==> config.mk <==
export PLATFORM = ihp-sg13g2
export DESIGN_NAME = alu_seq
export DESIGN_NICKNAME = d
export VERILOG_FILES = /design/src/rtl/alu_pkg.sv /design/src/rtl/alu_iter.sv /design/src/rtl/alu_seq.sv
export SDC_FILE = /design/constraint.sdc
export NUM_CORES = 1
export LEC_CHECK = 0
export ABC_AREA = 1
export BUFFER_PORTS_ARGS = -buffer_cell sg13g2_buf_2
export CAP_MARGIN = 20
export CORE_ASPECT_RATIO = 0.9
export CORE_MARGIN = 25
export CORE_UTILIZATION = 30
export DETAILED_ROUTE_END_ITERATION = 16
export GPL_TIMING_DRIVEN = 0
export PLACE_DENSITY_LB_ADDON = 0.3
export SLEW_MARGIN = 20
export SYNTH_ARGS = -nofsm -noshare
export SYNTH_HDL_FRONTEND = slang
export SYNTH_HIERARCHICAL = 1
export SYNTH_SLANG_ARGS = --single-unit
==> constraint.sdc <==
create_clock -name i_w_clk -period 6 [get_ports i_w_clk]
set_input_delay 1.2 -clock i_w_clk [delete_from_list [all_inputs] [get_ports i_w_clk]]
set_output_delay 1.2 -clock i_w_clk [all_outputs]
set_load 0.005 [all_outputs]
==> src/rtl/alu_pkg.sv <==
// alu_pkg: opcodes, flag bit positions and FSM encodings shared by the sequential ALU.
package alu_pkg;
  localparam logic [3:0] OP_ADC  = 4'd0;
  localparam logic [3:0] OP_SBB1 = 4'd1;
  localparam logic [3:0] OP_SBB2 = 4'd2;
  localparam logic [3:0] OP_NOT  = 4'd3;
  localparam logic [3:0] OP_AND  = 4'd4;
  localparam logic [3:0] OP_OR   = 4'd5;
  localparam logic [3:0] OP_XOR  = 4'd6;
  localparam logic [3:0] OP_SHL  = 4'd7;
  localparam logic [3:0] OP_SHR  = 4'd8;
  localparam logic [3:0] OP_SAR  = 4'd9;
  localparam logic [3:0] OP_MUL  = 4'd10;
  localparam logic [3:0] OP_DIV  = 4'd11;
  localparam logic [3:0] OP_MOD  = 4'd12;
  localparam logic [3:0] OP_ROL  = 4'd13;
  localparam logic [3:0] OP_ROR  = 4'd14;
  localparam logic [3:0] OP_RSV  = 4'd15;
  localparam int FL_P = 4;
  localparam int FL_S = 3;
  localparam int FL_Z = 2;
  localparam int FL_O = 1;
  localparam int FL_C = 0;
  localparam logic [1:0] ST_IDLE = 2'd0;
  localparam logic [1:0] ST_RUN  = 2'd1;
  localparam logic [1:0] ST_FIN  = 2'd2;
endpackage

==> src/rtl/alu_iter.sv <==
// alu_iter: one-bit-per-step shift-add multiplier / restoring divider.
// hi_o/lo_o present the register values as they will be after the current step.
module alu_iter #(
  parameter int p_data_width = 16
) (
  input  logic                    clk,
  input  logic                    rst,
  input  logic                    load_i,
  input  logic                    step_i,
  input  logic                    mode_i,
  input  logic [p_data_width-1:0] a_i,
  input  logic [p_data_width-1:0] b_i,
  output logic [p_data_width-1:0] hi_o,
  output logic [p_data_width-1:0] lo_o
);
  localparam int W = p_data_width;
  logic         mode_q;
  logic [W-1:0] a_q, b_q, m_q, a_d, b_d;
  logic [W:0]   sum, t, diff;
  logic         ge;
  // multiply: a=partial high, b=multiplier/low product; divide: a=remainder, b=dividend/quotient
  always_comb begin
    sum  = {1'b0, a_q} + (b_q[0] ? {1'b0, m_q} : '0);
    t    = {a_q, b_q[W-1]};
    diff = t - {1'b0, m_q};
    ge   = ~diff[W];
    a_d  = mode_q ? (ge ? diff[W-1:0] : t[W-1:0]) : sum[W:1];
    b_d  = mode_q ? {b_q[W-2:0], ge} : {sum[0], b_q[W-1:1]};
  end
  assign hi_o = a_d;
  assign lo_o = b_d;
  always_ff @(posedge clk or posedge rst) begin
    if (rst) begin
      mode_q <= 1'b0;
      a_q    <= '0;
      b_q    <= '0;
      m_q    <= '0;
    end else if (load_i) begin
      mode_q <= mode_i;
      a_q    <= '0;
      b_q    <= a_i;
      m_q    <= b_i;
    end else if (step_i) begin
      a_q <= a_d;
      b_q <= b_d;
    end
  end
endmodule

==> src/rtl/alu_seq.sv <==
// alu_seq: multi-cycle ALU with registered result/flags and start/busy/done handshake.
module alu_seq
  import alu_pkg::*;
#(
  parameter int p_data_width  = 16,
  parameter int p_flags_width = 5
) (
  input  logic                     i_w_clk,
  input  logic                     i_w_reset,
  input  logic [p_data_width-1:0]  i_w_in1,
  input  logic [p_data_width-1:0]  i_w_in2,
  input  logic [3:0]               i_w_opcode,
  input  logic                     i_w_carry,
  input  logic                     i_w_start,
  input  logic                     i_w_oe,
  output logic [p_data_width-1:0]  o_w_out,
  output logic [p_flags_width-1:0] o_w_flags,
  output logic                     o_w_busy,
  output logic                     o_w_done
);
  localparam int W  = p_data_width;
  localparam int CW = $clog2(W);
  logic [1:0]    state_q, state_d;
  logic [CW-1:0] cnt_q;
  logic [3:0]    op_q;
  logic [W-1:0]  res_q, res_d, sc_res, it_res, it_hi, it_lo, v;
  logic [4:0]    flags_q, flags_d;
  logic [W:0]    add, sub1, sub2;
  logic          sc_c, sc_o, it_c, accept, is_iter, div0, iter_go, wr_sc, wr_it;
  assign accept  = i_w_start && state_q == ST_IDLE;
  assign is_iter = i_w_opcode == OP_MUL || i_w_opcode == OP_DIV || i_w_opcode == OP_MOD;
  assign div0    = (i_w_opcode == OP_DIV || i_w_opcode == OP_MOD) && i_w_in2 == '0;
  assign iter_go = accept && is_iter && !div0;
  assign wr_sc   = accept && !iter_go;
  assign wr_it   = state_q == ST_RUN && cnt_q == '0;
  alu_iter #(.p_data_width(W)) u_iter (
    .clk    (i_w_clk),
    .rst    (i_w_reset),
    .load_i (iter_go),
    .step_i (state_q == ST_RUN),
    .mode_i (i_w_opcode != OP_MUL),
    .a_i    (i_w_in1),
    .b_i    (i_w_in2),
    .hi_o   (it_hi),
    .lo_o   (it_lo)
  );
  // Single-cycle ops are evaluated straight from the inputs on the accepting edge.
  always_comb begin
    v      = i_w_in1 | i_w_in2;
    add    = {1'b0, i_w_in1} + {1'b0, i_w_in2} + {{W{1'b0}}, i_w_carry};
    sub1   = {1'b0, i_w_in1} - {1'b0, i_w_in2} - {{W{1'b0}}, i_w_carry};
    sub2   = {1'b0, i_w_in2} - {1'b0, i_w_in1} - {{W{1'b0}}, i_w_carry};
    sc_res = '0;
    sc_c   = 1'b0;
    sc_o   = 1'b0;
    case (i_w_opcode)
      OP_ADC: begin
        sc_res = add[W-1:0];
        sc_c   = add[W];
        sc_o   = (i_w_in1[W-1] == i_w_in2[W-1]) && (add[W-1] != i_w_in1[W-1]);
      end
      OP_SBB1: begin
        sc_res = sub1[W-1:0];
        sc_c   = sub1[W];
        sc_o   = (i_w_in1[W-1] != i_w_in2[W-1]) && (sub1[W-1] != i_w_in1[W-1]);
      end
      OP_SBB2: begin
        sc_res = sub2[W-1:0];
        sc_c   = sub2[W];
        sc_o   = (i_w_in1[W-1] != i_w_in2[W-1]) && (sub2[W-1] != i_w_in2[W-1]);
      end
      OP_NOT: sc_res = ~v;
      OP_AND: sc_res = i_w_in1 & i_w_in2;
      OP_OR:  sc_res = v;
      OP_XOR: sc_res = i_w_in1 ^ i_w_in2;
      OP_SHL: begin
        sc_res = {v[W-2:0], 1'b0};
        sc_c   = v[W-1];
        sc_o   = v[W-2] ^ v[W-1];
      end
      OP_SHR: begin
        sc_res = {1'b0, v[W-1:1]};
        sc_c   = v[0];
        sc_o   = v[W-1];
      end
      OP_SAR: begin
        sc_res = {v[W-1], v[W-1:1]};
        sc_c   = v[0];
      end
      OP_DIV, OP_MOD: begin
        sc_res = '1;
        sc_c   = 1'b1;
        sc_o   = 1'b1;
      end
      OP_ROL: begin
        sc_res = {i_w_in1[W-2:0], i_w_in1[W-1]};
        sc_c   = i_w_in1[W-1];
      end
      OP_ROR: begin
        sc_res = {i_w_in1[0], i_w_in1[W-1:1]};
        sc_c   = i_w_in1[0];
      end
      default: sc_res = '0;
    endcase
  end
  assign it_res = op_q == OP_MOD ? it_hi : it_lo;
  assign it_c   = op_q == OP_MUL && it_hi != '0;
  always_comb begin
    res_d          = wr_it ? it_res : sc_res;
    flags_d        = '0;
    flags_d[FL_P]  = ~^res_d;
    flags_d[FL_S]  = res_d[W-1];
    flags_d[FL_Z]  = res_d == '0;
    flags_d[FL_O]  = wr_it ? it_c : sc_o;
    flags_d[FL_C]  = wr_it ? it_c : sc_c;
    state_d        = accept ? (iter_go ? ST_RUN : ST_FIN) :
                     wr_it ? ST_FIN : state_q == ST_FIN ? ST_IDLE : state_q;
  end
  always_ff @(posedge i_w_clk or posedge i_w_reset) begin
    if (i_w_reset) begin
      state_q <= ST_IDLE;
      cnt_q   <= '0;
      op_q    <= '0;
      res_q   <= '0;
      flags_q <= '0;
    end else begin
      state_q <= state_d;
      if (accept) begin
        op_q  <= i_w_opcode;
        cnt_q <= CW'(W - 1);
      end else if (state_q == ST_RUN) begin
        cnt_q <= cnt_q - 1'b1;
      end
      if (wr_sc || wr_it) begin
        res_q   <= res_d;
        flags_q <= flags_d;
      end
    end
  end
  assign o_w_out   = i_w_oe ? res_q : '0;
  assign o_w_flags = flags_q;
  assign o_w_busy  = state_q == ST_RUN;
  assign o_w_done  = state_q == ST_FIN;
endmodule

# --- After elaboration in Yosys (flattened, before gate mapping) ---
# Cells that the tools add are included.
op_classes:
  shift: 0
  div_mod_pow: 0
  n_eq_ne: 24
  bitwise: 6
  multipliers: 0
  add_sub_neg: 9
  order_cmp: 0
  mux: 22
  n_reduce_logical: 28
ops:
  columns: ["operator", "n"]
  rows:
  - ["$pmux W16 S13", 1]
  - ["$mux W16", 11]
  - ["$eq A4 B4 Y1 const B", 9]
  - ["$sub A16 B16 Y17", 2]
  - ["$sub A17 B1 Y17", 2]
  - ["$logic_not A16 Y1", 2]
  - ["$add A16 B16 Y17", 1]
  - ["$add A16 B17 Y17", 1]
  - ["$add A17 B1 Y17", 1]
  - ["$sub A17 B16 Y17", 1]
  - ["$and A16 B16 Y16", 1]
  - ["$eq A4 B3 Y1 const B", 4]
  - ["$not A16 Y16", 1]
  - ["$or A16 B16 Y16", 1]
  - ["$reduce_bool A16 Y1", 1]
  - ["$reduce_xnor A16 Y1", 1]
  - ["$xor A16 B16 Y16", 1]
  - ["$logic_and A1 B1 Y1", 10]
  - ["$eq A4 B2 Y1 const B", 2]
  - ["$logic_not A4 Y1", 2]
  - ["$mux W2", 4]
  - ["$mux W4", 2]
  - ["$pmux W1 S8", 1]
  - ["$pmux W1 S6", 1]
  - ["other kinds (16)", 26]
totals:
  romBits: 0
  latchBits: 0
  n_memories: 0
  word_cells: 98
  input_bits: 41
  mem_bits_rw: 0
  regBits: 80
  out_inout_bits: 23

# --- Depth between registers and ports, before layout ---
# Gate-level depths: netlist of the first run.
depth:
  depth_word: 8
  mapped_depth: 40
  ltp_nobuf: 39

# --- By module ---
# The synthesis of the first run kept the hierarchy.
by_module_without_submodules:
  columns: ["module", "area_each_um2", "n_inst", "cells_per_inst", "seq_area_each_um2"]
  rows:
  - ["alu_seq", 9824.2, 1, 1019, 1469.7]
  - ["alu_iter", 6770.4, 1, 564, 2400.5]

# --- Worst setup path before layout of the first run ---
# OpenSTA, ideal clock, no wires.
synth_timing:
  path_kind: "input -> register"
  start: "input i_w_in1[5]"
  end: "register flags_q[4] (netlist: o_w_flags[4])"
  stages: 28
  setup_ns: 0.117
  path_slack_ns: 2.792
  n_path_buf: 1
  t_required_ns: 5.883
  t_arrival_ns: 3.091
  path_cell_list: "buf_16 -> xnor2_1 -> inv_2 -> nor2_2 -> nor2_2 -> nand2_2 -> nor3_2 -> nand2b_2 -> nand2_2 -> nand2_2 -> o21ai_1 -> nand2_2 -> nand2_2 -> nand2_2 -> nand2_2 -> nand3_1 -> o21ai_1 -> nand2_2 -> nand2_1 -> nand2b_2 -> a21oi_2 -> nor2_2 -> nand2_2 -> nand2_2 -> xnor2_1 -> nand2_1 -> nand3_1 -> nand2_2"
synth_between:
  elab_chain_len: 5
  word_cells_on_any_way: 13
  cone_classes: "add/sub: 6; mux: 2; bitwise: 4; reduce/logical: 1"
synth_lines:
  columns: ["element", "line_no", "rtl"]
  rows:
  - ["start, declared", "alu_seq.sv:10", "input logic [p_data_width-1:0] i_w_in1,"]
  - ["$sub A16 B16 Y17 (tied with other cells)", "alu_seq.sv:52", "sub2 = {1'b0, i_w_in2} - {1'b0, i_w_in1} - {{W{1'b0}}, i_w_carry};"]
  - ["$sub A17 B1 Y17 (tied with other cells)", "alu_seq.sv:52", null]
  - ["$pmux W16 S13 *", "alu_seq.sv:56", "case (i_w_opcode)"]
  - ["$mux W16 *", "alu_seq.sv:109", "res_d = wr_it ? it_res : sc_res;"]
  - ["$reduce_xnor A16 Y1 *", "alu_seq.sv:111", "flags_d[FL_P] = ~^res_d;"]
  - ["end signal, assigned", "alu_seq.sv:136", "flags_q <= flags_d;"]
  - ["end, declared", "alu_seq.sv:27", "logic [4:0] flags_q, flags_d;"]
# Mark *: on every way between the ends. The rest lies on a longest branch, timed or not.
# A chain may end at the register's enable or synchronous reset.

# --- Worst setup path in the final report of the first run ---
layout_timing:
  start: "register u_iter.b_q[15]"
  end: "register flags_q[4] (netlist: o_w_flags[4])"
layout_between:
  elab_chain_len: 6
  word_cells_on_any_way: 8
  cone_classes: "add/sub: 1; mux: 5; bitwise: 1; reduce/logical: 1"
layout_lines:
  columns: ["element", "line_no", "rtl"]
  rows:
  - ["start, declared", "alu_iter.sv:18", "logic [W-1:0] a_q, b_q, m_q, a_d, b_d;"]
  - ["start signal, assigned", "alu_iter.sv:41", "b_q <= a_i;"]
  - ["$sub A17 B16 Y17", "alu_iter.sv:25", "diff = t - {1'b0, m_q};"]
  - ["$mux W16 (2 in series)", "alu_iter.sv:27", "a_d = mode_q ? (ge ? diff[W-1:0] : t[W-1:0]) : sum[W:1];"]
  - ["named net it_hi[5]", "alu_seq.sv:26", "logic [W-1:0] res_q, res_d, sc_res, it_res, it_hi, it_lo, v;"]
  - ["$mux W16", "alu_seq.sv:106", "assign it_res = op_q == OP_MOD ? it_hi : it_lo;"]
  - ["$mux W16", "alu_seq.sv:109", null]
  - ["$reduce_xnor A16 Y1", "alu_seq.sv:111", null]
# The timed path passes the listed nets, and every way through them passes these cells.

==> reports/summary.txt, run 1 <==
I/O Pins -> 64
die area -> 81400 sq um
vias in the first global route -> 10534
largest net degree at the start of global routing -> 17
number of vias per cell -> 6.29
DRT Metal2 WL -> 21.7 mm
Tot Pwr -> 1750 uW
top post-synthesis cells by area -> dfrbpq_1 23%, nand2_1 14%, inv_1 8.0%
Synthesis Warnings -> 4
WL Metal4 -> 2.53 mm
P_int -> 1270 uW
clk sinks -> 79
synthesized area -> 16600 sq um
RSZ-0062 raised after global routing -> no
Fin Setup TNS -> 0 ns
endpoints failing setup -> 0
Synth top area share -> 0.233
Routability Congestion -> 0.503
CTS buffer count -> 17
Netlist cell types -> 35
post-synthesis cell count -> 1583
final hold vios -> 0
peak supply drop -> 3.16 mV
CP Launch Type -> flip-flop
Die Y -> 273 microns
Critical Path RT -> 6.19 ns
routed vias -> 10811
Clock Tree Root -> buf_8
Worst-path clk slew -> 0.03 ns
power share of the sequential group -> 0.412
relative slew slack -> 0.746
Remaining DRCs -> 0
max incr delay on CP -> 0.27 ns
initial core utilization -> 0.306
Routed Antenna Nets -> 0
leakage -> 2.29 uW
post-CTS setup buffers -> 0
# Taps -> 0
Die W -> 298 microns
CTS Buffer Depth -> 2
max_cap viols -> 0
CP most frequent cell -> nand2_2
Initial DRC Count -> 728
Metal3 wire len -> 23.7 mm
share of post-route cells with drive strength above 1 -> 0.116
Slew Limit Fails -> 0
most frequent cells in the layout -> 309 x nand2_1, 244 x inv_1, 169 x nor2_1, 144 x o21ai_1, 124 x a21oi_1
WHS -> 0.295 ns
Port Buffer Count -> 62
Area Growth Syn to Fin -> 10.3%
Final nets -> 1760
Final Core Density -> 0.338
part of the cycle the worst path needs -> 0.695
worst slew pin tran -> 0.637 ns
CP Data Arrival Time -> 4.36 ns
clock power share -> 0.335
Switching Fraction -> 0.272
CP Class -> flip-flop to flip-flop
Post-Route WL -> 48.0 mm
failing checks -> max-fanout violations
routed length per instance -> 28.0 microns
Comb pwr share -> 0.253
# rows -> 58
antenna diode count -> 0
gr usage total -> 0.0770
global route total overflow -> 0
cts hold-fix bufs -> 0
status -> finished, violations left
Fmax -> 240 MHz
CTS H-tree lvls -> 4
power density over cell area -> 95.4 nW/um^2
DR pass1 iterations -> 5
#FFs+latches synth -> 79
global-route wire length before repair -> 72.2 mm
core area -> 54200 sq um
Synth Area per Inst -> 10.5 sq um
CTS tree -> built
Post-Layout Inst Area -> 18300 sq um
Final min period -> 4.17 ns
Worst Hold Class -> flip-flop to flip-flop
commonest non-fill, non-tap cell in the layout -> nand2_1
Fin Clk Skew -> 0.00846 ns
sequential fraction of the synthesis area -> 0.233
maximum fanout along the worst path -> 8
leading area contributor after synthesis -> dfrbpq_1
post-CTS resize count -> 0
antenna violations before repair -> 0
max-fanout violation count -> 1
Post-DP Area -> 17600 sq um
CP max-delay cell -> buf_1
Net Switching -> 476 uW
Worst-Skew Late Latency -> 0.30 ns
Worst setup EP type -> flip-flop
detailed placer's ending HPWL -> 40.1 mm
Mapped Nets -> 1624
-- routing by layer --
| metal | track usage | vias to the layer above | share of wire |
|---|---|---|---|
| Metal1 | - | 5440 | - |
| Metal2 | 0.173 | 5022 | 0.45 |
| Metal3 | 0.137 | 342 | 0.49 |
| Metal4 | 0.00139 | 7 | 0.053 |
| Metal5 | 0 | - | 0.00067 |
-- sequential cells by signal (all words and copies together), names as in the netlist --
register       flops
res_q             15
u_iter/mode_q      1
u_iter/a_q        16
u_iter/m_q        16
o_w_flags          5
u_iter/b_q        16
op_q               4
cnt_q              4
state_q            2
-- cells in the mapped netlist, drive strengths merged --
cell type / n
a21o: 9
a21oi: 129
a221oi: 5
a22oi: 47
and2: 2
and4: 3
buf: 65
dfrbpq: 79
inv: 252
mux2: 3
nand2: 365
nand2b: 29
nand3: 118
nand3b: 9
nand4: 17
nor2: 187
nor2b: 22
nor3: 25
nor4: 17
o21ai: 144
xnor2: 47
xor2: 9
-- power groups by stage --
stage	clock (uW)	combinational, uW	sequential (uW)
finish	585	442	720
global route	610	493	721
CTS	588	438	719
detailed placement	0	436	725
global placement	0	423	726
floorplan	0	321	722
-- final timing paths --
| check | endpoint | cells past startpoint | slack, ns | from |
|---|---|---|---|---|
| max | o_w_flags[4]$_DFFE_PP0P_ | 39 | 1.83 | u_iter/b_q[15]$_DFFE_PP0P_ |
| min | o_w_flags[2]$_DFFE_PP0P_ | 2 | 0.29 | o_w_flags[2]$_DFFE_PP0P_ |
| max reg2reg | o_w_flags[4]$_DFFE_PP0P_ | 39 | 1.83 | u_iter/b_q[15]$_DFFE_PP0P_ |
| min reg2reg | o_w_flags[2]$_DFFE_PP0P_ | 2 | 0.29 | o_w_flags[2]$_DFFE_PP0P_ |
| max in group asynchronous | u_iter/a_q[7]$_DFFE_PP0P_ | 5 | 4.03 | i_w_reset |
| min in group asynchronous | o_w_flags[2]$_DFFE_PP0P_ | 3 | 1.28 | i_w_reset |
-- critical path, delay by kind of cell (launching register included) --
kind | cells | cell delay (ns)
simple gates | 28 | 2.37
buf+inv | 4 | 0.56
xor+xnor | 5 | 0.70
flops | 1 | 0.20
compound gates | 2 | 0.22
-- kinds of logic (layout without fill, tap and decap cells) --
group | Yosys count | after routing | synth area share
buffers and inverters | 317 | 452 | 0.122
DFF | 79 | 79 | 0.233
AOI/OAI and AO/OA | 334 | 334 | 0.193
muxes | 3 | 3 | 0.00328
and+or+nand+nor | 794 | 794 | 0.400
xor gates and xnor gates | 56 | 56 | 0.0490
-- per-stage QoR --
| step | setup slack, ns | std cells |
|---|---|---|
| final | 1.83 | 1718 |
| after floorplan | 2.79 | 1583 |
| after global placement | 2.09 | 1645 |
| after detailed placement | 1.87 | 1700 |
| after global routing | 1.46 | 1718 |
| after CTS | 1.87 | 1718 |
-- cell type report --
type	count	area (sq um)
Fill cell	3796	35900
Clock inverter	1	5.44
Multi-Input combinational cell	1187	10700
Timing Repair Buffer	117	962
Sequential cell	79	3870
Inverter	252	1400
Buffer	65	628
Clock buffer	17	749
(Power assumes the default switching activity.)
==> run 2: changes to the inputs <==
--- a/config.mk
+++ b/config.mk
@@ -5,7 +5,7 @@
 export SDC_FILE = /design/constraint.sdc
 export NUM_CORES = 1
 export LEC_CHECK = 0
-export ABC_AREA = 1
+export ABC_AREA = 0
 export BUFFER_PORTS_ARGS = -buffer_cell sg13g2_buf_2
 export CAP_MARGIN = 20
 export CORE_ASPECT_RATIO = 0.9
==> constraint.sdc (replaced) <==
create_clock -name i_w_clk -period 3.7 [get_ports i_w_clk]
set_input_delay 0.74 -clock i_w_clk [delete_from_list [all_inputs] [get_ports i_w_clk]]
set_output_delay 0.74 -clock i_w_clk [all_outputs]
set_load 0.005 [all_outputs]
==> run 2 against run 1 <==
Effect of this change: the flow still finishes with violations (max-fanout violations); hold slack worse by 0.014 ns; first-iteration DRC count is 88% higher; clock power increased by 63%; count of clock-buffer cells in the layout unchanged; final cell count increased by 25%; global-route usage grew 1.6 points; wire length is 53% higher; clock skew grew 0.0039 ns; combinational power rose by 130%; final area rose by 35%; via count increased by 41%; non-clock buffer count up 295.
==> reports/summary.txt, run 2 <==
Die Y -> 303 microns (+11%)
most frequent cells in the layout -> 305 x buf_1, 201 x o21ai_1, 166 x nand2_1, 160 x nor2_1, 128 x buf_2
leakage -> 2.92 uW (+27%)
Routability Congestion -> 0.523 (+3.9%)
status -> finished, violations left
Synthesis Warnings -> 4 (unchanged)
Synth top area share -> 0.182 (-0.0512)
global-route wire length before repair -> 107 mm (+48%)
maximum fanout along the worst path -> 8 (unchanged)
Netlist cell types -> 38 (+8.6%)
vias in the first global route -> 14229 (+35%)
Layout fillers -> 4740 (+25%)
Mapped Nets -> 1888 (+16%)
part of the cycle the worst path needs -> 0.999
Worst-Skew Late Latency -> 0.22 ns (-0.08 ns)
post-synthesis cell count -> 1847 (+17%)
I/O Pins -> 64 (unchanged)
Port Buffer Count -> 60 (-3.2%)
gr usage total -> 0.0928 (+0.0158)
Cell Count Post-Placement -> 2047 (+20%)
DR pass1 iterations -> 5 (unchanged)
die area -> 100000 sq um (+23%)
CTS tree -> built
Synth Area per Inst -> 11.5 sq um (+9.8%)
# rows -> 66 (+14%)
Worst setup EP type -> flip-flop
Final nets -> 2191 (+24%)
peak supply drop -> 2.20 mV (-30%)
Routed Antenna Nets -> 0 (unchanged)
Post-Route WL -> 73.6 mm (+53%)
worst slew pin tran -> 0.892 ns (+0.254 ns)
CP Class -> primary input to flip-flop
max-fanout violation count -> 1 (unchanged)
Metal3 wire len -> 33.6 mm (+42%)
number of vias per cell -> 7.07 (+12%)
initial core utilization -> 0.305 (-0.00161)
WL Metal4 -> 5.28 mm (+110%)
synthesized area -> 21300 sq um (+28%)
commonest non-fill, non-tap cell in the layout -> buf_1
biggest regs -> u_iter/a_q x16, u_iter/b_q x16, u_iter/m_q x16
routed length per instance -> 34.2 microns (+22%)
Remaining DRCs -> 0 (unchanged)
clk sinks -> 79 (unchanged)
antenna violations before repair -> 0 (unchanged)
endpoints failing setup -> 0 (unchanged)
leading area contributor after synthesis -> dfrbpq_1
Initial DRC Count -> 1368 (+88%)
share of post-route cells with drive strength above 1 -> 0.115 (-0.00101)
top post-synthesis cells by count -> 201 x o21ai_1, 169 x nand2_1, 165 x nor2_1
max_cap viols -> 0 (unchanged)
core area -> 69800 sq um (+29%)
largest net degree at the start of global routing -> 17 (unchanged)
DP Worst Slack -> -0.580 ns (-2.45 ns)
Final Core Density -> 0.354 (+0.0158)
global route total overflow -> 0 (unchanged)
CTS Buffer Depth -> 2 (unchanged)
Critical Path RT -> 3.78 ns (-2.41 ns)
# Taps -> 0 (unchanged)
Clock Tree Root -> buf_16
sequential fraction of the synthesis area -> 0.182 (-0.0512)
Fin Clk Skew -> 0.0123 ns (+0.00387 ns)
Worst Hold Class -> flip-flop to flip-flop
relative slew slack -> 0.644 (-0.101)
#FFs+latches synth -> 79 (unchanged)
Tot Pwr -> 3160 uW (+81%)
RSZ-0062 raised after global routing -> yes
routed vias -> 15193 (+41%)
CTS buffer count -> 17 (unchanged)
detailed placer's ending HPWL -> 60.3 mm (+50%)
antenna diode count -> 0 (unchanged)
most frequent cell after synthesis -> o21ai_1
power density over cell area -> 128 nW/um^2 (+34%)
Worst-path clk slew -> 0.02 ns (about the same)
top post-synthesis cells by area -> dfrbpq_1 18%, o21ai_1 8.6%, nand2_1 5.8%
CP Launch Type -> primary input
cts hold-fix bufs -> 0 (unchanged)
Finished Layout Cells -> 2149 (+25%)
Area Growth Syn to Fin -> 16.1%
Slew Limit Fails -> 0 (unchanged)
Final min period -> 3.70 ns
WHS -> 0.281 ns (-0.0135 ns)
Worst Setup Slack, final -> 0.00454 ns (-1.83 ns)
DRT Metal2 WL -> 34.4 mm (+59%)
CP Data Arrival Time -> 3.77 ns (-0.59 ns)
CTS H-tree lvls -> 4 (unchanged)
Die W -> 331 microns (+11%)
Fmax -> 271 MHz
Synth Flop Type -> dfrbpq_1
final hold vios -> 0 (unchanged)
failing checks -> max-fanout violations
## run 2: cell count changes in the layout (fill, tap and decap cells not counted), moves of 52 or more
| cell | change |
|---|---|
| and2_1 | +52 |
| nand2_1 | -143 |
| o21ai_1 | +57 |
| buf_2 | +53 |
| nand2_2 | -52 |
| a221oi_1 | +52 |
| buf_1 | +207 |
| inv_1 | -181 |
## run 2: routing by layer
metal | share of wire | GRT usage
Metal2 | 0.47 | 0.218
Metal3 | 0.46 | 0.154
Metal4 | 0.072 | 0.00507
Metal5 | 0.0033 | 0
## run 2: final cells by class
class	count	area [sq um]	share of cell area
multi-input cells	1506	15400	0.625
flip-flops and latches	79	3880	0.157
repair buffers	291	2490	0.101
plain buffers	186	1720	0.0695
clock buffers	17	771	0.0312
inverters	69	388	0.0157
clock inverters	1	5.44	0.000220
## run 2: worst max-delay path, stage by stage
cell and delay (ns):
buf_2 0.09, buf_2 0.11, buf_2 0.13, buf_1 0.13, buf_1 0.19, buf_1 0.17, buf_2 0.20, o21ai_1 0.10
a22oi_1 0.09, o21ai_1 0.07, and2_1 0.10, or4_1 0.24, o21ai_1 0.20, buf_1 0.12, buf_1 0.07, buf_1 0.06
buf_1 0.06, buf_1 0.07, buf_1 0.07, buf_1 0.07, buf_1 0.07, buf_1 0.07, buf_1 0.07, buf_1 0.06
buf_1 0.08, and3_1 0.11, nand3_1 0.10, o21ai_1 0.11
## run 2: metrics by stage
stage               setup TNS, ns  cell area (sq um)
detailed placement         -0.944              22800
global route               -0.307              24700
global placement           -0.418              21800
CTS                             0              24000
floorplan                       0              21300
finish                          0              24700
## run 2: cells by family (layout without fill, tap and decap cells)
| kind of cell | after synthesis | count (layout) | share of synthesized area |
|---|---|---|---|
| mux | 51 | 51 | 0.0435 |
| compound gates | 497 | 497 | 0.242 |
| simple gates | 859 | 859 | 0.364 |
| buf+inv | 262 | 564 | 0.101 |
| xor+xnor | 99 | 99 | 0.0676 |
| flops | 79 | 79 | 0.182 |
## run 2: worst paths after layout
check | depth (start not counted) | startpoint | end | slack [ns]
worst max-delay path | 28 | i_w_opcode[1] | o_w_flags[2]$_DFFE_PP0P_ | 0.005
worst min-delay path | 2 | res_q[9]$_DFFE_PP0P_ | res_q[9]$_DFFE_PP0P_ | 0.28
worst max register to register | 28 | u_iter/a_q[10]$_DFFE_PP0P_ | o_w_flags[4]$_DFFE_PP0P_ | 0.09
worst min register to register | 2 | res_q[9]$_DFFE_PP0P_ | res_q[9]$_DFFE_PP0P_ | 0.28
max in group asynchronous | 5 | i_w_reset | res_q[1]$_DFFE_PP0P_ | 2.24
min in group asynchronous | 3 | i_w_reset | res_q[6]$_DFFE_PP0P_ | 0.86
## run 2: power breakdown
group	total [uW]	internal [uW]	switching, uW
sequential	1170	1160	17.3
combinational	1030	410	619
clock	955	663	289
total	3160	2230	926
## run 2: timing repair
| item | 4_1_cts | 5_1_grt |
|---|---|---|
| endpoints found under the setup margin | 2 | 3 |
| pin swaps | 19 | 56 |
| setup buffers | 36 | 55 |
| gates resized for setup | 31 | 76 |
==> run 3: changes to the inputs <==
--- a/config.mk
+++ b/config.mk
@@ -13,7 +13,6 @@
 export CORE_UTILIZATION = 30
 export DETAILED_ROUTE_END_ITERATION = 16
 export GPL_TIMING_DRIVEN = 0
-export PLACE_DENSITY_LB_ADDON = 0.3
 export SLEW_MARGIN = 20
 export SYNTH_ARGS = -nofsm -noshare
 export SYNTH_HDL_FRONTEND = slang
==> run 3 against run 2 <==
Effect of this change: the flow finishes with violations (max-fanout violations, negative setup slack); register-to-register slack worse by 0.12 ns; clock power up 0.4%; utilization fell by 0.57 points; critical path depth down 5; sequential power barely moved; wire length fell by 4.3%; critical path type unchanged; first-iteration DRC count is 0.66% lower; final area down 1.6%; sequential cell count did not move.
==> reports/summary.txt, run 3 (synthesis gave the netlist of run 2 again) <==
Worst Path Buf+Inv -> 8 (-11)
Fin Clk Skew -> 0.00308 ns (-0.00925 ns)
Worst-Skew Late Latency -> 0.22 ns (about the same)
Worst-path clk slew -> 0.02 ns (about the same)
CP Data Arrival Time -> 3.85 ns (+0.08 ns)
crit-path cells -> buf_2 -> buf_2 -> buf_1 -> nor2b_1 -> o21ai_1 -> nor3_2 -> a221oi_1 -> buf_2 -> nand3b_1 -> a221oi_1 -> buf_2 -> or2_1 -> mux2_1 -> a221oi_1 -> buf_2 -> a21o_1 -> buf_1 -> buf_2 -> or3_1 -> a21o_1 -> and4_1 -> and3_1 -> nor3_2
Port Buffer Count -> 60 (unchanged)
gr usage total -> 0.0884 (-0.00442)
routed vias -> 15282 (+0.59%)
Net Switching -> 918 uW (-0.82%)
Final Core Density -> 0.348 (-0.00572)
Slew Limit Fails -> 0 (unchanged)
detailed placer's ending HPWL -> 57.7 mm (-4.3%)
commonest non-fill, non-tap cell in the layout -> buf_1
Initial DRC Count -> 1359 (-0.66%)
failing checks -> max-fanout violations, negative setup slack
global route total overflow -> 0 (unchanged)
# Taps -> 0 (unchanged)
# rows -> 66 (unchanged)
P_int -> 2220 uW (-0.45%)
CTS tree -> built
maximum fanout along the worst path -> 8 (unchanged)
initial core utilization -> 0.305 (unchanged)
Routability Congestion -> 0.556 (+6.3%)
Switching Fraction -> 0.292 (-0.000784)
max-fanout violation count -> 1 (unchanged)
antenna diode count -> 0 (unchanged)
Final nets -> 2163 (-1.3%)
relative slew slack -> 0.673 (+0.0288)
Final min period -> 3.75 ns (+0.0549 ns)
status -> finished, violations left
CP Launch Type -> primary input
Routed Antenna Nets -> 0 (unchanged)
Critical Path RT -> 3.80 ns (+0.02 ns)
delay-heaviest family, CP -> simple AND/OR/NAND/NOR gates
Area Growth Syn to Fin -> 14.2%
antenna violations before repair -> 0 (unchanged)
CTS Buffer Depth -> 2 (unchanged)
cts hold-fix bufs -> 0 (unchanged)
CTS H-tree lvls -> 4 (unchanged)
Die W -> 331 microns (unchanged)
peak supply drop -> 5.99 mV (+170%)
number of vias per cell -> 7.21 (+1.9%)
WHS -> 0.284 ns (+0.00255 ns)
Die Y -> 303 microns (unchanged)
core area -> 69800 sq um (unchanged)
Worst Hold Class -> flip-flop to flip-flop
power density over cell area -> 129 nW/um^2 (+1.1%)
CTS buffer count -> 17 (unchanged)
endpoints failing setup -> 1 (+1)
Fin Setup TNS -> -0.0504 ns (-0.0504 ns)
Remaining DRCs -> 0 (unchanged)
RSZ-0062 raised after global routing -> yes
clk sinks -> 79 (unchanged)
die area -> 100000 sq um (unchanged)
power share of the sequential group -> 0.374 (+0.002)
Comb pwr share -> 0.321 (-0.005)
biggest regs -> u_iter/a_q x16, u_iter/b_q x16, u_iter/m_q x16
part of the cycle the worst path needs -> 1.01 (+0.0148)
DR pass1 iterations -> 5 (unchanged)
worst slew pin tran -> 0.819 ns (-0.0721 ns)
Clock Tree Root -> buf_16
global-route wire length before repair -> 103 mm (-3.7%)
Fmax -> 267 MHz (-1.5%)
vias in the first global route -> 14252 (+0.16%)
max incr delay on CP -> 0.21 ns (-0.03 ns)
leakage -> 2.95 uW (+1.0%)
most frequent cells in the layout -> 301 x buf_1, 201 x o21ai_1, 167 x nand2_1, 164 x nor2_1, 123 x a21oi_1
final hold vios -> 0 (unchanged)
Worst setup EP type -> flip-flop
share of post-route cells with drive strength above 1 -> 0.0962 (-0.0192)
CP most frequent cell -> buf_2
I/O Pins -> 64 (unchanged)
CP max-delay cell -> nor2b_1
largest net degree at the start of global routing -> 17 (unchanged)
CP Class -> primary input to flip-flop
max_cap viols -> 0 (unchanged)
Post-Route WL -> 70.4 mm (-4.3%)
clock power share -> 0.306 (+0.004)
DP Worst Slack -> -0.544 ns (+0.0364 ns)
routed length per instance -> 33.2 microns (-3.0%)
Worst Setup Slack, final -> -0.0504 ns (-0.0549 ns)
-- run 3: cell count changes in the layout (fill, tap and decap cells not counted), moves of 3 or more --
cell      previous run  this run
buf_1              305       301
nor2_1             160       164
nand2b_1            59        63
nor2_2               5         1
buf_2              128       114
nor4_2               8         5
nand2b_2             7         3
nor4_1              31        34
buf_4               25        15
-- run 3: timing repair --
item	CTS	global route
pin swaps	18	31
endpoints found under the setup margin	2	2
setup buffers	27	32
cloned	0	0
gates resized for setup	26	32
-- run 3: path summary, 6_finish.rpt --
check	start	end	slack, ns	cells past startpoint
worst max-delay path	i_w_in2[1]	o_w_flags[4]$_DFFE_PP0P_	-0.05	23
max in group asynchronous	i_w_reset	o_w_flags[1]$_DFFE_PP0P_	2.23	5
worst min-delay path	res_q[14]$_DFFE_PP0P_	res_q[14]$_DFFE_PP0P_	0.28	2
min in group asynchronous	i_w_reset	op_q[0]$_DFFE_PP0P_	0.97	3
worst min register to register	res_q[14]$_DFFE_PP0P_	res_q[14]$_DFFE_PP0P_	0.28	2
worst max register to register	u_iter/a_q[5]$_DFFE_PP0P_	o_w_flags[4]$_DFFE_PP0P_	-0.03	31
-- run 3: tightest hold or removal path: stages (launching register included) --
cell and delay (ns):
dfrbpq_1 0.17, nand2_1 0.04, o21ai_1 0.04
-- run 3: power by group through the flow --
| stage | Clock [uW] | Combinational (uW) | Sequential (uW) |
|---|---|---|---|
| after floorplan | 0 | 629 | 1180 |
| after global placement | 0 | 865 | 1180 |
| after detailed placement | 0 | 918 | 1180 |
| after CTS | 961 | 946 | 1170 |
| after global routing | 992 | 1080 | 1180 |
| final | 959 | 1010 | 1170 |
-- run 3: per-layer routing --
layer   vias up  track usage  wire, microns
Metal1     7100            -              -
Metal5        -     0.000550            391
Metal3      964        0.142          31100
Metal4       44      0.00662           6460
Metal2     7174        0.211          32500
-- run 3: layout make-up --
| cell class | count | area [sq um] |
|---|---|---|
| Inverter | 69 | 385 |
| Sequential cell | 79 | 3880 |
| Timing Repair Buffer | 258 | 2170 |
| Clock inverter | 1 | 5.44 |
| Multi-Input combinational cell | 1506 | 15400 |
| Fill cell | 4708 | 45500 |
| Clock buffer | 17 | 771 |
| Buffer | 191 | 1730 |
-- run 3: per-stage QoR --
step,power [uW],instance area [sq um],instances
finish,3140,24300,2121
global route,3250,24300,2121
CTS,3080,23900,2091
detailed placement,2100,22800,2046
global placement,2050,21800,1907
floorplan,1800,21300,1847
